`config.mk`:
```
export PLATFORM = asap7
export DESIGN_NAME = spart_tx_flat
export DESIGN_NICKNAME = d
export VERILOG_FILES = /design/src/rtl/spart_pkg.sv /design/src/rtl/spart_tx_if.sv /design/src/rtl/spart_baud_gen.sv /design/src/rtl/spart_tx.sv /design/src/flat_wrapper.sv
export SDC_FILE = /design/constraint.sdc
export NUM_CORES = 1
export LEC_CHECK = 0
export BUFFER_PORTS_ARGS = -buffer_cell BUFx4_ASAP7_75t_R
export CAP_MARGIN = 15
export CORE_ASPECT_RATIO = 1.25
export CORE_MARGIN = 1
export CORE_UTILIZATION = 40
export CORNER = BC
export CTS_BUF_LIST = BUFx8_ASAP7_75t_R
export DETAILED_ROUTE_END_ITERATION = 10
export SKIP_CTS_REPAIR_TIMING = 1
export SLEW_MARGIN = 20
export SYNTH_ARGS = -nofsm -noshare
export SYNTH_HDL_FRONTEND = slang
export SYNTH_SLANG_ARGS = --single-unit
```
`constraint.sdc`:
```
# times in ps, capacitances in fF
create_clock -name clk -period 362 [get_ports clk]
set_clock_uncertainty 15 [all_clocks]
set_input_delay 0 -clock clk [delete_from_list [all_inputs] [get_ports clk]]
set_output_delay 0 -clock clk [all_outputs]
set_load 2 [all_outputs]
```
`src/rtl/spart_pkg.sv`:
```
// Shared constants and types for the SPART transmit slice.
package spart_pkg;

  localparam logic [15:0] DEFAULT_DIV = 16'd1302;
  localparam int          OVERSAMPLE  = 16;

  localparam logic [1:0] ADDR_TXRX   = 2'b00;
  localparam logic [1:0] ADDR_STATUS = 2'b01;
  localparam logic [1:0] ADDR_DBL    = 2'b10;
  localparam logic [1:0] ADDR_DBH    = 2'b11;

  typedef enum logic [1:0] {
    ST_IDLE  = 2'd0,
    ST_START = 2'd1,
    ST_DATA  = 2'd2,
    ST_STOP  = 2'd3
  } tx_state_e;

endpackage

```
`src/rtl/spart_tx_if.sv`:
```
// Driver-side bus of the SPART transmitter plus serial line and FSM debug state.
// Bus protocol: one access per clk while iocs is high; iorw=1 read, 0 write; no ready/stall.
interface spart_tx_if;
  import spart_pkg::*;

  logic       iocs;
  logic       iorw;
  logic [1:0] ioaddr;
  logic [7:0] databus;
  logic [7:0] rd_data;
  logic       tbr;
  logic       txd;
  tx_state_e  tx_state;

  modport master (
    output iocs, iorw, ioaddr, databus,
    input  rd_data, tbr, txd, tx_state
  );

  modport slave (
    input  iocs, iorw, ioaddr, databus,
    output rd_data, tbr, txd, tx_state
  );
endinterface

```
`src/rtl/spart_baud_gen.sv`:
```
// Divisor registers and down-counter producing a one-clk baud_en every divisor+1 clks.
module spart_baud_gen #(
  parameter logic [15:0] DEFAULT_DIV = spart_pkg::DEFAULT_DIV
) (
  input  logic        clk,
  input  logic        rst,
  input  logic        wr_lo,
  input  logic        wr_hi,
  input  logic [7:0]  wr_data,
  output logic [15:0] div,
  output logic        baud_en
);

  logic [15:0] div_q, div_d;
  logic [15:0] cnt_q, cnt_d;

  always_ff @(posedge clk) begin
    if (rst) begin
      div_q <= DEFAULT_DIV;
      cnt_q <= DEFAULT_DIV;
    end else begin
      div_q <= div_d;
      cnt_q <= cnt_d;
    end
  end

  always_comb begin
    div_d   = div_q;
    baud_en = (cnt_q == 16'd0);
    cnt_d   = baud_en ? div_q : cnt_q - 16'd1;
    if (wr_lo) div_d[7:0] = wr_data;
    // High-byte write restarts the count at the new full divisor.
    if (wr_hi) begin
      div_d[15:8] = wr_data;
      cnt_d       = {wr_data, div_q[7:0]};
    end
  end

  assign div = div_q;

endmodule

```
`src/rtl/spart_tx.sv`:
```
// SPART transmitter: register decode, 1-deep holding register and 8N1 serialiser.
// Define SPART_OVERRUN_EN to implement the sticky overrun flag in status bit 2.
module spart_tx #(
  parameter logic [15:0] DEFAULT_DIV = spart_pkg::DEFAULT_DIV,
  parameter int          OVERSAMPLE  = spart_pkg::OVERSAMPLE
) (
  input logic        clk,
  input logic        rst,
  spart_tx_if.slave  bus
);
  import spart_pkg::*;

  localparam logic [3:0] TICK_LAST = 4'(OVERSAMPLE - 1);

  tx_state_e   state_q, state_d;
  logic [3:0]  tick_q, tick_d;
  logic [2:0]  idx_q, idx_d;
  logic [7:0]  shift_q, shift_d;
  logic [7:0]  hold_q, hold_d;
  logic        hold_full_q, hold_full_d;
  logic [7:0]  rd_data_q, rd_data_d;
  logic        txd_q, txd_d;
  logic        ovr;
  logic [15:0] div;
  logic        baud_en;

  logic wr, rd, wr_tx, load, bit_end, tbr;

  assign wr      = bus.iocs & ~bus.iorw;
  assign rd      = bus.iocs & bus.iorw;
  assign wr_tx   = wr && (bus.ioaddr == ADDR_TXRX);
  assign load    = (state_q == ST_IDLE) && hold_full_q;
  assign bit_end = baud_en && (tick_q == TICK_LAST);

  spart_baud_gen #(.DEFAULT_DIV(DEFAULT_DIV)) u_baud (
    .clk     (clk),
    .rst     (rst),
    .wr_lo   (wr && (bus.ioaddr == ADDR_DBL)),
    .wr_hi   (wr && (bus.ioaddr == ADDR_DBH)),
    .wr_data (bus.databus),
    .div     (div),
    .baud_en (baud_en)
  );

  always_ff @(posedge clk) begin
    if (rst) begin
      state_q     <= ST_IDLE;
      tick_q      <= '0;
      idx_q       <= '0;
      shift_q     <= '0;
      hold_q      <= '0;
      hold_full_q <= 1'b0;
      rd_data_q   <= '0;
      txd_q       <= 1'b1;
    end else begin
      state_q     <= state_d;
      tick_q      <= tick_d;
      idx_q       <= idx_d;
      shift_q     <= shift_d;
      hold_q      <= hold_d;
      hold_full_q <= hold_full_d;
      rd_data_q   <= rd_data_d;
      txd_q       <= txd_d;
    end
  end

  always_comb begin
    state_d     = state_q;
    tick_d      = baud_en ? tick_q + 4'd1 : tick_q;
    idx_d       = idx_q;
    shift_d     = shift_q;
    hold_d      = hold_q;
    hold_full_d = hold_full_q;
    if (bit_end) tick_d = '0;
    case (state_q)
      ST_IDLE: begin
        tick_d = '0;
        if (hold_full_q) begin
          state_d     = ST_START;
          shift_d     = hold_q;
          hold_full_d = 1'b0;
        end
      end
      ST_START: begin
        if (bit_end) begin
          state_d = ST_DATA;
          idx_d   = '0;
        end
      end
      ST_DATA: begin
        if (bit_end) begin
          shift_d = {1'b0, shift_q[7:1]};
          idx_d   = idx_q + 3'd1;
          if (idx_q == 3'd7) state_d = ST_STOP;
        end
      end
      ST_STOP: begin
        if (bit_end) state_d = ST_IDLE;
      end
      default: state_d = ST_IDLE;
    endcase
    // A write landing on the load edge refills the register the load just emptied.
    if (wr_tx && (!hold_full_q || load)) begin
      hold_d      = bus.databus;
      hold_full_d = 1'b1;
    end
  end

  always_comb begin
    tbr = ~hold_full_q;
    case (state_d)
      ST_START: txd_d = 1'b0;
      ST_DATA:  txd_d = shift_d[0];
      default:  txd_d = 1'b1;
    endcase
    rd_data_d = rd_data_q;
    if (rd) begin
      case (bus.ioaddr)
        ADDR_TXRX:   rd_data_d = 8'h00;
        ADDR_STATUS: rd_data_d = {5'b0, ovr, tbr, 1'b0};
        ADDR_DBL:    rd_data_d = div[7:0];
        default:     rd_data_d = div[15:8];
      endcase
    end
  end

`ifdef SPART_OVERRUN_EN
  logic ovr_q, ovr_d;

  always_ff @(posedge clk) begin
    if (rst) ovr_q <= 1'b0;
    else     ovr_q <= ovr_d;
  end

  always_comb begin
    ovr_d = ovr_q;
    if (rd && (bus.ioaddr == ADDR_STATUS)) ovr_d = 1'b0;
    if (wr_tx && hold_full_q && !load)     ovr_d = 1'b1;
  end

  assign ovr = ovr_q;
`else
  assign ovr = 1'b0;
`endif

  assign bus.rd_data  = rd_data_q;
  assign bus.tbr      = tbr;
  assign bus.txd      = txd_q;
  assign bus.tx_state = state_q;

endmodule

```
`src/flat_wrapper.sv`:
```
// flat-port wrapper written by rule: the top's interface ports become plain ports
module spart_tx_flat import spart_pkg::*;
#(
  parameter logic [15:0] DEFAULT_DIV = spart_pkg::DEFAULT_DIV,
  parameter int          OVERSAMPLE  = spart_pkg::OVERSAMPLE
)
  (clk, rst, bus_iocs, bus_iorw, bus_ioaddr, bus_databus, bus_rd_data, bus_tbr, bus_txd, bus_tx_state);
  spart_tx_if bus_i ();
  input logic clk;
  input logic rst;
  input wire logic [$bits(bus_i.iocs)-1:0] bus_iocs;
  input wire logic [$bits(bus_i.iorw)-1:0] bus_iorw;
  input wire logic [$bits(bus_i.ioaddr)-1:0] bus_ioaddr;
  input wire logic [$bits(bus_i.databus)-1:0] bus_databus;
  output wire logic [$bits(bus_i.rd_data)-1:0] bus_rd_data;
  output wire logic [$bits(bus_i.tbr)-1:0] bus_tbr;
  output wire logic [$bits(bus_i.txd)-1:0] bus_txd;
  output wire logic [$bits(bus_i.tx_state)-1:0] bus_tx_state;
  assign bus_i.iocs = bus_iocs;
  assign bus_i.iorw = bus_iorw;
  assign bus_i.ioaddr = bus_ioaddr;
  assign bus_i.databus = bus_databus;
  assign bus_rd_data = bus_i.rd_data;
  assign bus_tbr = bus_i.tbr;
  assign bus_txd = bus_i.txd;
  assign bus_tx_state = bus_i.tx_state;
  spart_tx #(.DEFAULT_DIV(DEFAULT_DIV), .OVERSAMPLE(OVERSAMPLE)) u_core (.clk(clk), .rst(rst), .bus(bus_i));
endmodule
```
`asap7_excerpts/config.mk`:
```
# Excerpt of asap7/config.mk
# A value set with ?= is a default, which the design's own settings replace.
export DONT_USE_CELLS          = *x1p*_ASAP7* *xp*_ASAP7*
export DONT_USE_CELLS          += SDF* ICG*
export IO_PLACER_H             ?= M4
export IO_PLACER_V             ?= M5
export PLACE_DENSITY ?= 0.60
export MIN_ROUTING_LAYER       ?= M2
export MIN_CLK_ROUTING_LAYER   ?= M4
export MAX_ROUTING_LAYER       ?= M7
```
`asap7_excerpts/tech.lef`:
```
# Excerpt of asap7/lef/asap7_tech_1x_201209.lef
LAYER M2
  TYPE ROUTING ;
  DIRECTION HORIZONTAL ;
  WIDTH 0.018 ;
  PITCH 0.045 0.036 ;
END M2
LAYER M3
  TYPE ROUTING ;
  DIRECTION VERTICAL ;
  PITCH 0.036 ;
  WIDTH 0.018 ;
END M3
LAYER M4
  TYPE ROUTING ;
  DIRECTION HORIZONTAL ;
  PITCH 0.048 ;
  WIDTH 0.024 ;
END M4
LAYER M5
  TYPE ROUTING ;
  DIRECTION VERTICAL ;
  PITCH 0.048 ;
  WIDTH 0.024 ;
END M5
LAYER M6
  TYPE ROUTING ;
  DIRECTION HORIZONTAL ;
  PITCH 0.064 ;
  WIDTH 0.032 ;
END M6
LAYER M7
  TYPE ROUTING ;
  DIRECTION VERTICAL ;
  PITCH 0.064 ;
  WIDTH 0.032 ;
  TYPE ROUTING ;
  DIRECTION VERTICAL ;
END M7
# Excerpt of asap7/lef/asap7sc7p5t_28_R_1x_220121a.lef
SITE asap7sc7p5t
  CLASS CORE ;
  SIZE 0.054 BY 0.270 ;
END asap7sc7p5t
```
`asap7_excerpts/setRC.tcl`:
```
# Excerpt of asap7/setRC.tcl
# Resistance in kohm and capacitance in fF, per um of wire. Final timing uses extracted values instead.
set_layer_rc -layer M2 -resistance 4.62311E-02 -capacitance 1.84542E-01
set_layer_rc -layer M3 -resistance 3.63251E-02 -capacitance 1.53955E-01
set_layer_rc -layer M4 -resistance 2.03083E-02 -capacitance 1.89434E-01
set_layer_rc -layer M5 -resistance 1.93005E-02 -capacitance 1.71593E-01
set_layer_rc -layer M6 -resistance 1.18619E-02 -capacitance 1.76146E-01
set_layer_rc -layer M7 -resistance 1.25311E-02 -capacitance 1.47030E-01
set_wire_rc -signal -resistance 3.23151E-02 -capacitance 1.73323E-01
set_wire_rc -clock -resistance 5.13971E-02 -capacitance 1.44549E-01
```
`asap7_excerpts/cells.lib`:
```
/* Excerpt of the cell library that the flow read, with its values unchanged. It holds, for a
   selection of cell families, the type with the most total area after synthesis (run 1). Some cells
   of the worst setup path after layout (run 1) are included. Delay tables are given for some arcs
   of that path, cut to the rows and columns near its slews and loads. Of an arc's conditions, only
   those that set its delay on the path are kept. All files have the units and conditions of the
   first. Everything else is left out. */
/* asap7/lib/NLDM/asap7sc7p5t_AO_RVT_FF_nldm_211120.lib.gz */
library (asap7sc7p5t_AO_RVT_FF_nldm_211120) {
  delay_model : table_lookup;
  capacitive_load_unit (1,ff);
  leakage_power_unit : "1pW";
  time_unit : "1ps";
  voltage_unit : "1V";
  nom_temperature : 0;
  nom_voltage : 0.77;
  operating_conditions (PVT_0P77V_0C) {
    process : 1;
    temperature : 0;
    voltage : 0.77;
  }
  lu_table_template (delay_template_7x7_x1) {
    variable_1 : input_net_transition;
    variable_2 : total_output_net_capacitance;
  }
  cell (AOI21x1_ASAP7_75t_R) {
    area : 0.11664;
    leakage_power () {
      value : 80.7926;
    }
    pin (Y) {
      direction : output;
      function : "(!A1 * !B) + (!A2 * !B)";
      max_capacitance : 23.04;
      timing () {
        related_pin : "A1";
        timing_sense : negative_unate;
        timing_type : combinational;
        cell_rise (delay_template_7x7_x1) {
          index_1 ("5, 10, 20");
          index_2 ("0.72, 1.44");
          values ( \
            "7.00437, 8.97875", \
            "8.06032, 10.0689", \
            "9.52115, 11.8893" \
          );
        }
      }
    }
    pin (A1) {
      direction : input;
      capacitance : 1.23979;
    }
    pin (A2) {
      direction : input;
      capacitance : 1.08977;
    }
    pin (B) {
      direction : input;
      capacitance : 1.24162;
    }
  }
}
/* asap7/lib/NLDM/asap7sc7p5t_INVBUF_RVT_FF_nldm_220122.lib.gz */
library (asap7sc7p5t_INVBUF_RVT_FF_nldm_211120) {
  cell (INVx1_ASAP7_75t_R) {
    area : 0.04374;
    leakage_power () {
      value : 32.6162;
    }
    pin (Y) {
      direction : output;
      function : "!A";
      max_capacitance : 46.08;
    }
    pin (A) {
      direction : input;
      capacitance : 0.683716;
    }
  }
}
/* asap7/lib/NLDM/asap7sc7p5t_OA_RVT_FF_nldm_211120.lib.gz */
library (asap7sc7p5t_OA_RVT_FF_nldm_211120) {
  lu_table_template (delay_template_7x7_x1) {
    variable_1 : input_net_transition;
    variable_2 : total_output_net_capacitance;
  }
  cell (OA211x2_ASAP7_75t_R) {
    area : 0.11664;
    leakage_power () {
      value : 109.87;
    }
    pin (Y) {
      direction : output;
      function : "(A1 * B * C) + (A2 * B * C)";
      max_capacitance : 92.16;
    }
    pin (A1) {
      direction : input;
      capacitance : 0.541166;
    }
    pin (A2) {
      direction : input;
      capacitance : 0.570419;
    }
    pin (B) {
      direction : input;
      capacitance : 0.437017;
    }
    pin (C) {
      direction : input;
      capacitance : 0.447261;
    }
  }
  cell (OA22x2_ASAP7_75t_R) {
    area : 0.1458;
    pin (Y) {
      direction : output;
      function : "(A1 * B1) + (A1 * B2) + (A2 * B1) + (A2 * B2)";
      max_capacitance : 92.16;
      timing () {
        related_pin : "B1";
        timing_sense : positive_unate;
        timing_type : combinational;
        when : "(A1 * A2 * !B2)";
        cell_fall (delay_template_7x7_x1) {
          index_1 ("20, 40, 80");
          index_2 ("1.44, 2.88");
          values ( \
            "22.3769, 24.8718", \
            "26.3555, 28.9164", \
            "32.3493, 35.0336" \
          );
        }
      }
    }
    pin (A1) {
      direction : input;
      capacitance : 0.610814;
    }
    pin (A2) {
      direction : input;
      capacitance : 0.649591;
    }
    pin (B1) {
      direction : input;
      capacitance : 0.563203;
    }
    pin (B2) {
      direction : input;
      capacitance : 0.618206;
    }
  }
}
/* asap7/lib/NLDM/asap7sc7p5t_SIMPLE_RVT_FF_nldm_211120.lib.gz */
library (asap7sc7p5t_SIMPLE_RVT_FF_nldm_250407) {
  lu_table_template (delay_template_7x7) {
    variable_1 : input_net_transition;
    variable_2 : total_output_net_capacitance;
  }
  cell (AND4x2_ASAP7_75t_R) {
    area : 0.11664;
    pin (Y) {
      direction : output;
      function : "(A * B * C * D)";
      max_capacitance : 92.16;
      timing () {
        related_pin : "B";
        timing_sense : positive_unate;
        timing_type : combinational;
        cell_rise (delay_template_7x7) {
          index_1 ("10, 20, 40");
          index_2 ("5.76, 11.52, 23.04");
          values ( \
            "34.6245, 43.6034, 59.6647", \
            "36.6259, 45.605, 61.6656", \
            "40.4947, 49.5146, 65.6185" \
          );
        }
      }
    }
    pin (A) {
      direction : input;
      capacitance : 0.656848;
    }
    pin (B) {
      direction : input;
      capacitance : 0.613642;
    }
    pin (C) {
      direction : input;
      capacitance : 0.611367;
    }
    pin (D) {
      direction : input;
      capacitance : 0.629098;
    }
  }
  cell (AND5x2_ASAP7_75t_R) {
    area : 0.2916;
    pin (Y) {
      direction : output;
      function : "(A * B * C * D * E)";
      max_capacitance : 368.64;
      timing () {
        related_pin : "A";
        timing_sense : positive_unate;
        timing_type : combinational;
        cell_rise (delay_template_7x7) {
          index_1 ("20, 40");
          index_2 ("5.76, 11.52");
          values ( \
            "32.7199, 41.7832", \
            "36.6275, 45.8264" \
          );
        }
      }
    }
    pin (A) {
      direction : input;
      capacitance : 1.08663;
    }
    pin (B) {
      direction : input;
      capacitance : 1.0386;
    }
    pin (C) {
      direction : input;
      capacitance : 1.07039;
    }
    pin (D) {
      direction : input;
      capacitance : 1.03709;
    }
    pin (E) {
      direction : input;
      capacitance : 1.02537;
    }
  }
  cell (NAND2x1_ASAP7_75t_R) {
    area : 0.08748;
    cell_leakage_power : 73.0228;
    leakage_power () {
      value : 73.0228;
    }
    pin (Y) {
      direction : output;
      function : "(!A) + (!B)";
      max_capacitance : 46.08;
    }
    pin (A) {
      direction : input;
      capacitance : 1.07898;
    }
    pin (B) {
      direction : input;
      capacitance : 1.08055;
    }
  }
  cell (NAND3x1_ASAP7_75t_R) {
    area : 0.16038;
    pin (Y) {
      direction : output;
      function : "(!A) + (!B) + (!C)";
      max_capacitance : 46.08;
      timing () {
        related_pin : "A";
        timing_sense : negative_unate;
        timing_type : combinational;
        cell_fall (delay_template_7x7) {
          index_1 ("40, 80");
          index_2 ("2.88, 5.76, 11.52");
          values ( \
            "17.1297, 24.8583, 37.1182", \
            "20.8648, 31.1551, 47.0153" \
          );
        }
      }
    }
    pin (A) {
      direction : input;
      capacitance : 1.42068;
    }
    pin (B) {
      direction : input;
      capacitance : 1.38196;
    }
    pin (C) {
      direction : input;
      capacitance : 1.33341;
    }
  }
}
/* asap7/lib/NLDM/asap7sc7p5t_SEQ_RVT_FF_nldm_220123.lib */
library (asap7sc7p5t_SEQ_RVT_FF_nldm_220123) {
  lu_table_template (delay_template_7x7) {
    variable_1 : input_net_transition;
    variable_2 : total_output_net_capacitance;
  }
  cell (DFFHQNx1_ASAP7_75t_R) {
    area : 0.2916;
    leakage_power () {
      value : 150.698;
    }
    pin (QN) {
      direction : output;
      function : "IQN";
      max_capacitance : 46.08;
      timing () {
        related_pin : "CLK";
        timing_sense : non_unate;
        timing_type : rising_edge;
        cell_rise (delay_template_7x7) {
          index_1 ("10, 20");
          index_2 ("1.44, 2.88, 5.76");
          values ( \
            "38.6193, 44.0722, 53.2093", \
            "41.225, 46.6707, 55.7888" \
          );
        }
      }
    }
    pin (CLK) {
      direction : input;
      capacitance : 0.52201;
    }
    pin (D) {
      direction : input;
      capacitance : 0.62135;
    }
    ff (IQN,IQNN) {
      clocked_on : "CLK";
      next_state : "!D";
    }
  }
}
```
Cells and area after synthesis (run 1), for the excerpt's cell types
{ "synth_cells_by_type": {"columns": ["cell_type", "count", "area_um2"], "rows": [
  ["DFFHQNx1", 67, 19.537],
  ["NAND2x1", 48, 4.199],
  ["OA211x2", 35, 4.082],
  ["AOI21x1", 17, 1.983],
  ["INVx1", 36, 1.575],
  ["OA22x2", 6, 0.875],
  ["AND4x2", 6, 0.700],
  ["AND5x2", 2, 0.583],
  ["NAND3x1", 2, 0.321],
  ["other types (28)", 147, 15.047],
  ["total", 366, 48.901]
]} }

Cell delays on the worst setup path of the routed design (run 1)
Extracted parasitics: loads include the wires, and delays are computed at the effective capacitance, not at the whole load.
{ "layout_path_start": {"kind": "register -> register", "launch_clk_at_ps": 39.7} }
{ "layout_arcs": {"columns": ["cell_type", "pins", "edges", "input_wire_delay_ps", "input_transition_ps", "output_load_fF", "cell_delay_ps", "out_arrival_ps"], "rows": [
  ["DFFHQNx1", "CLK to QN", "rise to rise", 0.0, 11.6, 4.71, 50.2, 89.9],
  ["AND5x2", "A to Y", "rise to rise", 0.2, 37.5, 8.14, 39.2, 129.3],
  ["AND4x2", "B to Y", "rise to rise", 1.6, 34.3, 10.12, 45.5, 176.3],
  ["NAND3x1", "A to Y", "rise to fall", 1.6, 41.1, 7.06, 27.4, 205.3],
  ["OA22x2", "B1 to Y", "fall to fall", 1.1, 43.2, 1.30, 26.6, 233.0],
  ["AOI21x1", "A1 to Y", "fall to rise", 0.1, 8.9, 0.72, 7.8, 241.0]
]} }
{ "layout_capture": {"arrival_time_ps": 241.0, "t_required_ps": 374.8, "setup_slack_ps": 133.7} }

==> results_dict.tcl, run 1 <==
set metrics [dict create \
    clkSlewWorstSetupHoldPaths_ps 12 \
    grt_pass1_vias 2925 \
    final_cell_mix "67 x DFFHQNx1, 48 x NAND2x1, 45 x BUFx2" \
    fp.dieH_um 14.36 \
    start_util 0.4095 \
    grt.overflow.total 0 \
    critical_path.cell_chain "AND5x2, AND4x2, NAND3x1, OA22x2, AOI21x1" \
    synth-seq-cells 67 \
    synth_flop_cell "DFFHQNx1" \
    dpl_cell_area_um2 52.30 \
    dieArea_um2 170.7 \
    syn_nets 380 \
    tns_ps 0 \
    synthArstFlopShare 0 \
    drc 0 \
    grt_usage 0.06674 \
    cts_made_buffers 9 \
    antenna_left 0 \
    p_per_area_nw_per_um2 10750 \
    pre_cts_slack_ps 134.3 \
    insertedDiodeCount 0 \
    cp_num_buf_inv 0 \
    num_vias 3371 \
    ir_drop_v 0.003010 \
    r2r_cells 5 \
    yosysUniqueCellTypes 37 \
    wl_m2_um 381 \
    cts_tree "built" \
    gp_congestion 0.5714 \
    grt_pass1_wl_um 1428 \
    sw_frac_of_total 0.2482 \
    initialDrtViolationCount 94 \
    drt-vias-per-instance 6.470 \
    critical_path_cell_count 5 \
    fin_crit_sh 0.6305 \
    crit_required_ps 375 \
    hp-class "primary input to register" \
    highest_layer "M5" \
    finalWorstSetupSlack_ps 133.7 \
    fill_cells 603 \
    io_buffers 25 \
    cts_root_buf "BUFx8" \
    postLayoutCellArea_um2 57.81 \
    combPwrFrac 0.116 \
    htreeDepth 3 \
    cp_slowest_cell "DFFHQNx1" \
    clk_path_buf_depth 2 \
    p_leak_uw 0.03760 \
    crit_type "register to register" \
    num_io_pins 26 \
    dp.cells 460 \
    seq_area_frac_synth 0.3995 \
    holdPathStages 5 \
    fin_crit_ps 228.3 \
    dr_wl_m4_um 69 \
    outcome "complete, no violations" \
    place_hpwl_um 634.1 \
    synth_top_area_frac 0.3995 \
    cts_sinks 67 \
    p_int_uw 466.9 \
    syn_area_per_cell_um2 0.1336 \
    cpLargestDelayFamily "simple AND/OR/NAND/NOR gates" \
    slew_violations 0 \
    clk-insertion-delay-late_ps 41 \
    wirelength_um 952 \
    drive_gt1_frac 0.4385 \
    grt_max_degree 32 \
    post_drt_wl_per_cell_um 1.827 \
    yosys.area.top_type "DFFHQNx1" \
    area_delta_synth_final_pct 18.22 \
    crit_arrival_ps 241 \
    cp-start-kind "register" \
    row_count 45 \
    rsz0062_at_grt "false" \
    fin_cells 521 \
    yosys_warnings 1 \
    clockPowerShare 0.400 \
    tightestPinTransition_ps 105.7 \
    core_area_um2 119.4 \
    die_w_um 11.89 \
    drt_pre_antenna_iters 2 \
    setup_violations 0 \
    final_common_cell "DFFHQNx1" \
    finish.utilization 0.4841 \
    cp_max_fo 10 \
    p_sw_uw 154.2 \
    hold_viol 0 \
    layout.nets 440 \
    crit_path_max_incr_delay_ps 50 \
    timing.slew.headroom 0.6696 \
    crit_path_end_kind "register" \
    drv_cap 0 \
    max_freq_mhz 4381 \
    synth_cells 366 \
    synth_area_um2 48.90 \
    synth_area_leaders "DFFHQNx1 40%, NAND2x1 8.6%, OA211x2 8.3%" \
    seq_power_share 0.483 \
    wl_m3_um 480 \
]
-- power groups by stage --
stage / clock network [uW] / logic (uW) / registers, uW
2_1_floorplan: 0 / 50.4 / 307
3_3_place_gp: 0 / 62.1 / 309
3_5_place_dp: 0 / 62.2 / 309
4_1_cts: 252 / 62.4 / 300
5_1_grt: 261 / 75.6 / 301
6_report: 249 / 72.1 / 300
-- registers in the layout (all words and copies together) (netlist names), 2 cells and up --
name and count:
u_core.bus.tx_state 2, u_core.bus.rd_data 8, u_core.shift_q 8, u_core.hold_q 8
u_core.u_baud.div 16, u_core.tick_q 4, u_core.idx_q 3, u_core.u_baud.cnt_q 16
-- layer usage --
layer	up-vias	GRT usage
M4	19	0.02088
M5	0	0.02110
M6	0	0
M1	1384	-
M2	1826	0.1568
M3	142	0.1276
M7	-	0
-- cell type report --
type	count	area [um2]	share of cell area
clock inverters	6	0.4811	0.008323
multi-input cells	241	25.92	0.4484
flip-flops and latches	67	19.54	0.3380
well taps	90	2.624	0.04540
clock buffers	10	1.750	0.03026
inverters	36	1.575	0.02724
repair buffers	71	5.919	0.1024
-- worst min-delay path, cell delays in order --
cell and delay, ps:
BUFx2 10, BUFx4 17, BUFx2 14, OR2x2 16, AO21x1 14
-- metrics by stage --
| step | total power [uW] | hold WS [ps] |
|---|---|---|
| 6_report | 621.2 | 4.800 |
| 2_1_floorplan | 357.6 | -6.428 |
| 3_3_place_gp | 371.0 | 14.72 |
| 4_1_cts | 615.2 | -29.20 |
| 5_1_grt | 636.8 | 4.432 |
| 3_5_place_dp | 371.1 | 14.73 |
-- worst paths after layout --
check	startpoint	endpoint	slack, ps
worst max-delay path	u_core.u_baud.cnt_q[0]	u_core.shift_q[4]	134
worst min-delay path	bus_databus[2]	u_core.u_baud.div[2]	5
worst max register to register	u_core.u_baud.cnt_q[0]	u_core.shift_q[4]	134
worst min register to register	u_core.shift_q[4]	u_core.shift_q[4]	30
-- cells in the mapped netlist, drive strengths merged, types with 6 or more instances --
library cell  count
AO21             20
AND4              9
NAND2            48
OA21              6
DFFHQN           67
OA211            35
OA22              6
AOI21            17
XNOR2             7
INV              36
BUF              22
OR2              13
NOR2              8
OR3              16
AND2             15
AND3             16
-- cell families after synthesis --
family	count (synthesis)	share of synthesized area
simple gates	136	0.2713
compound gates	93	0.2194
flops	67	0.3995
buf+inv	58	0.07036
xor+xnor	12	0.03936
(Power assumes the default switching activity.)
==> run 2, diff against run 1 <==
Clock period 362 ps to 220 ps, I/O delays scaled along.
==> results_dict.tcl, run 2 (same netlist as run 1, synthesis figures left out) <==
set metrics [dict create \
    insertedDiodeCount 0 \
    crit_type "register to register" \
    crit_arrival_ps 220 \
    num_io_pins 26 \
    busiest_layer "M2" \
    outcome "finished, violations left" \
    cpLargestDelayFamily "simple AND/OR/NAND/NOR gates" \
    holdPathStages 5 \
    cp_slowest_cell "DFFHQNx1" \
    fp.dieH_um 14.36 \
    hp-class "primary input to register" \
    fin_crit_ps 207.4 \
    initialDrtViolationCount 68 \
    use_m2 0.1440 \
    grt_use_m3 0.1385 \
    setup_violations 0 \
    max_freq_mhz 4821 \
    r2r_cells 5 \
    clk_path_buf_depth 2 \
    drc 0 \
    cts_sinks 67 \
    htreeDepth 3 \
    final_common_cell "DFFHQNx1" \
    cts_root_buf "BUFx8" \
    die_w_um 11.89 \
    crit_path_max_incr_delay_ps 41 \
    place_hpwl_um 669.6 \
    grt_usage 0.06783 \
    io_buffers 25 \
    fin_crit_sh 0.9429 \
    post_drt_wl_per_cell_um 1.786 \
    cp-start-kind "register" \
    p_per_area_nw_per_um2 17260 \
    core_area_um2 119.4 \
    row_count 45 \
    drv_cap 0 \
    antenna_left 0 \
    crit_path_end_kind "register" \
    clkSlewWorstSetupHoldPaths_ps 12 \
    timing.slew.headroom 0.6331 \
    wirelength_um 941 \
    critical_path.cell_chain "AND5x2, AND4x2, NAND3x1, OA22x2, AOI21x1" \
    tightestPinTransition_ps 117.4 \
    p_leak_uw 0.03830 \
    dieArea_um2 170.7 \
    start_util 0.4095 \
    ir_drop_v 0.004288 \
    grt_pass1_vias 2965 \
    fin_hold_ws_ps -0.2146 \
    drt_pre_antenna_iters 2 \
    pre_cts_slack_ps 10.23 \
    hold_viol 1 \
    grt.overflow.total 0 \
    drive_gt1_frac 0.4462 \
    clk-insertion-delay-late_ps 40 \
    critical_path_cell_count 5 \
    cts_tree "built" \
    tns_ps 0 \
    drt-vias-per-instance 6.482 \
    crit_required_ps 233 \
    cp_num_buf_inv 0 \
    grt_pass1_wl_um 1447 \
    cp_max_fo 9 \
    cts_made_buffers 9 \
    gp_congestion 0.5889 \
    m4_usage 0.01752 \
    num_vias 3416 \
    layout.nets 446 \
    rsz0062_at_grt "false" \
    final_cell_mix "67 x DFFHQNx1, 48 x NAND2x1, 42 x BUFx2" \
    slew_violations 0 \
    violations "negative hold slack" \
    area_delta_synth_final_pct 19.11 \
    grt_max_degree 28 \
    finalWorstSetupSlack_ps 12.56 \
]
run 2: report_power, final:
| part | total, uW | leakage, uW | internal (uW) | switching (uW) |
|---|---|---|---|---|
| Combinational | 126 | 0.0260 | 72.4 | 53.2 |
| Sequential | 492 | 0.0106 | 480 | 11.7 |
| Clock | 388 | 0.00173 | 200 | 188 |
run 2: worst reg2reg max path: cells and delay by family, from the launching register on:
| family | cells | stage delay [ps] |
|---|---|---|
| AND/OR/NAND/NOR | 3 | 103 |
| flip-flops | 1 | 41 |
| AO/OA/AOI/OAI | 2 | 36 |
run 2: worst paths after layout:
| kind | startpoint | to | slack [ps] |
|---|---|---|---|
| min reg2reg | u_core.shift_q[4] | u_core.shift_q[4] | 30 |
| max reg2reg | u_core.u_baud.cnt_q[4] | u_core.shift_q[3] | 13 |
| max | u_core.u_baud.cnt_q[4] | u_core.shift_q[3] | 13 |
| min | bus_databus[4] | u_core.u_baud.cnt_q[12] | -0.2 |
run 2: cell type report:
type	count	area [um2]
Tap cell	90	2.624
Fill cell	607	61.16
Sequential cell	67	19.54
Multi-Input combinational cell	241	25.92
Clock inverter	7	0.5249
Clock buffer	9	1.575
Inverter	36	1.575
Timing Repair Buffer	77	6.488
run 2: per-stage QoR:
step / power, uW / util / cell area [um2] / instances
floorplan: 588.4 / - / 48.90 / 366
global placement: 616.1 / 0.4446 / 53.09 / 469
detailed placement: 616.2 / 0.4446 / 53.09 / 469
CTS: 994.4 / 0.4621 / 55.19 / 485
global route: 1030 / 0.4878 / 58.25 / 527
finish: 1005 / 0.4878 / 58.25 / 527
run 2: routing by layer:
metal  wire length, um  part of all wire
M3                 481              0.51
M7                   0                 0
M6                   0                 0
M2                 373              0.40
M5                  33             0.035
M4                  52             0.055
==> run 3, diff against run 2 <==
--- a/config.mk
+++ b/config.mk
@@ -16,2 +16,3 @@
 export SKIP_CTS_REPAIR_TIMING = 1
+export SKIP_LAST_GASP = 1
 export SLEW_MARGIN = 20
==> constraint.sdc (replaced) <==
# times in ps, capacitances in fF
create_clock -name clk -period 220 [get_ports clk]
set_clock_uncertainty 15 [all_clocks]
set_input_delay 11 -clock clk [delete_from_list [all_inputs] [get_ports clk]]
set_output_delay 11 -clock clk [all_outputs]
set_load 2 [all_outputs]
==> results_dict.tcl, run 3 (same netlist as run 1, synthesis figures left out) <==
set metrics [dict create \
    dp.cells 471 \
    cp-start-kind "register" \
    cts_sinks 67 \
    setup.worst_path.start "u_core.u_baud.cnt_q[4]" \
    antenna_left 0 \
    io_buffers 25 \
    r2r_cells 7 \
    timing.slew.headroom 0.6705 \
    cts_tree "built" \
    slew_violations 0 \
    rsz0062_at_grt "false" \
    outcome "complete, no violations" \
    cts_made_buffers 9 \
    r2r_setup_slack_ps 6 \
    area_delta_synth_final_pct 16.46 \
    crit_path_end "u_core.u_baud.cnt_q[11]" \
    drt_pre_antenna_iters 4 \
    hp-class "primary input to register" \
    cp_max_fo 8 \
    max_freq_mhz 4683 \
    setup_violations 0 \
    timing.rr.end "u_core.u_baud.cnt_q[11]" \
    row_count 45 \
    grt_pass1_wl_um 1467 \
    num_vias 3298 \
    layout.nets 429 \
    fin_crit_ps 213.5 \
    initialDrtViolationCount 82 \
    ir_drop_v 0.004610 \
    dieArea_um2 170.7 \
    p_per_area_nw_per_um2 17380 \
    place_hpwl_um 677.8 \
    start_util 0.4095 \
    core_area_um2 119.4 \
    clkSlewWorstSetupHoldPaths_ps 11 \
    wirelength_um 949 \
    grt.overflow.total 0 \
    cts_root_buf "BUFx8" \
    grt_usage 0.06890 \
    gp_congestion 0.5600 \
    final_cell_mix "67 x DFFHQNx1, 48 x NAND2x1, 38 x INVx1" \
    r2r_start "u_core.u_baud.cnt_q[4]" \
    die_w_um 11.89 \
    drc 0 \
    crit_type "register to register" \
    post_drt_wl_per_cell_um 1.864 \
    drt-vias-per-instance 6.479 \
    tns_ps 0 \
    tightestPinTransition_ps 105.4 \
    hold_viol 0 \
    clk-insertion-delay-late_ps 41 \
    num_io_pins 26 \
    crit_required_ps 237 \
    p_leak_uw 0.03750 \
    grt_pass1_vias 3097 \
    final_common_cell "DFFHQNx1" \
    htreeDepth 3 \
    fin_cells 509 \
    fin_crit_sh 0.9706 \
    grt_max_degree 24 \
    insertedDiodeCount 0 \
    drv_cap 0 \
    crit_path_end_kind "register" \
    crit_arrival_ps 230 \
    clk_path_buf_depth 2 \
    drive_gt1_frac 0.4177 \
    fp.dieH_um 14.36 \
]
run 3: power breakdown:
part | internal (uW) | switching [uW]
clock | 211 | 167
combinational | 67.7 | 51.7
sequential | 480 | 11.9
total | 759 | 231
run 3: through the flow:
step / hold slack [ps] / cell area, um2 / power, uW / utilization / worst slack, ps
after CTS: -21.37 / 55.27 / 986.2 / 0.4629 / 12.97
final: 1.072 / 56.95 / 989.7 / 0.4769 / 6.468
after global placement: 21.70 / 53.26 / 616.4 / 0.4460 / 10.02
after detailed placement: 21.51 / 53.26 / 616.3 / 0.4460 / 9.058
after floorplan: 4.572 / 48.90 / 588.4 / - / 2.803
after global routing: 1.250 / 56.95 / 1015 / 0.4769 / 4.194
run 3: how the worst min path moves through the flow:
stage / startpoint / end / slack, ps / cells past startpoint
after floorplan: bus_databus[5] / u_core.u_baud.div[13] / 5 / 2
after global placement: rst / u_core.u_baud.cnt_q[11] / 22 / 2
after detailed placement: rst / u_core.u_baud.cnt_q[12] / 22 / 2
after CTS: rst / u_core.hold_full_q / -21 / 2
after global routing: bus_databus[6] / u_core.u_baud.cnt_q[14] / 1 / 4
final: bus_databus[6] / u_core.u_baud.cnt_q[14] / 1 / 4
run 3: layout make-up:
cell class | count | area, um2
well taps | 90 | 2.624
clock buffers | 10 | 1.750
inverters | 36 | 1.575
repair buffers | 60 | 5.278
clock inverters | 5 | 0.2624
multi-input cells | 241 | 25.92
fillers | 647 | 62.46
flip-flops and latches | 67 | 19.54
run 3: worst max-delay path, cell delays in order (launching register included):
cell and delay (ps):
DFFHQNx1 41, AND5x2 34, BUFx3 20, AND5x1 33
XOR2x2 20, AO21x1 17, AOI21x1 9, BUFx2 15
run 3: routing by layer:
| metal | vias up | routed length (um) | global-route usage |
|---|---|---|---|
| M3 | 137 | 493 | 0.1424 |
| M4 | 29 | 72 | 0.02304 |
| M7 | - | 0 | 0 |
| M5 | 2 | 24 | 0.02252 |
| M6 | 0 | 0 | 0 |
| M1 | 1361 | - | - |
| M2 | 1769 | 359 | 0.1466 |
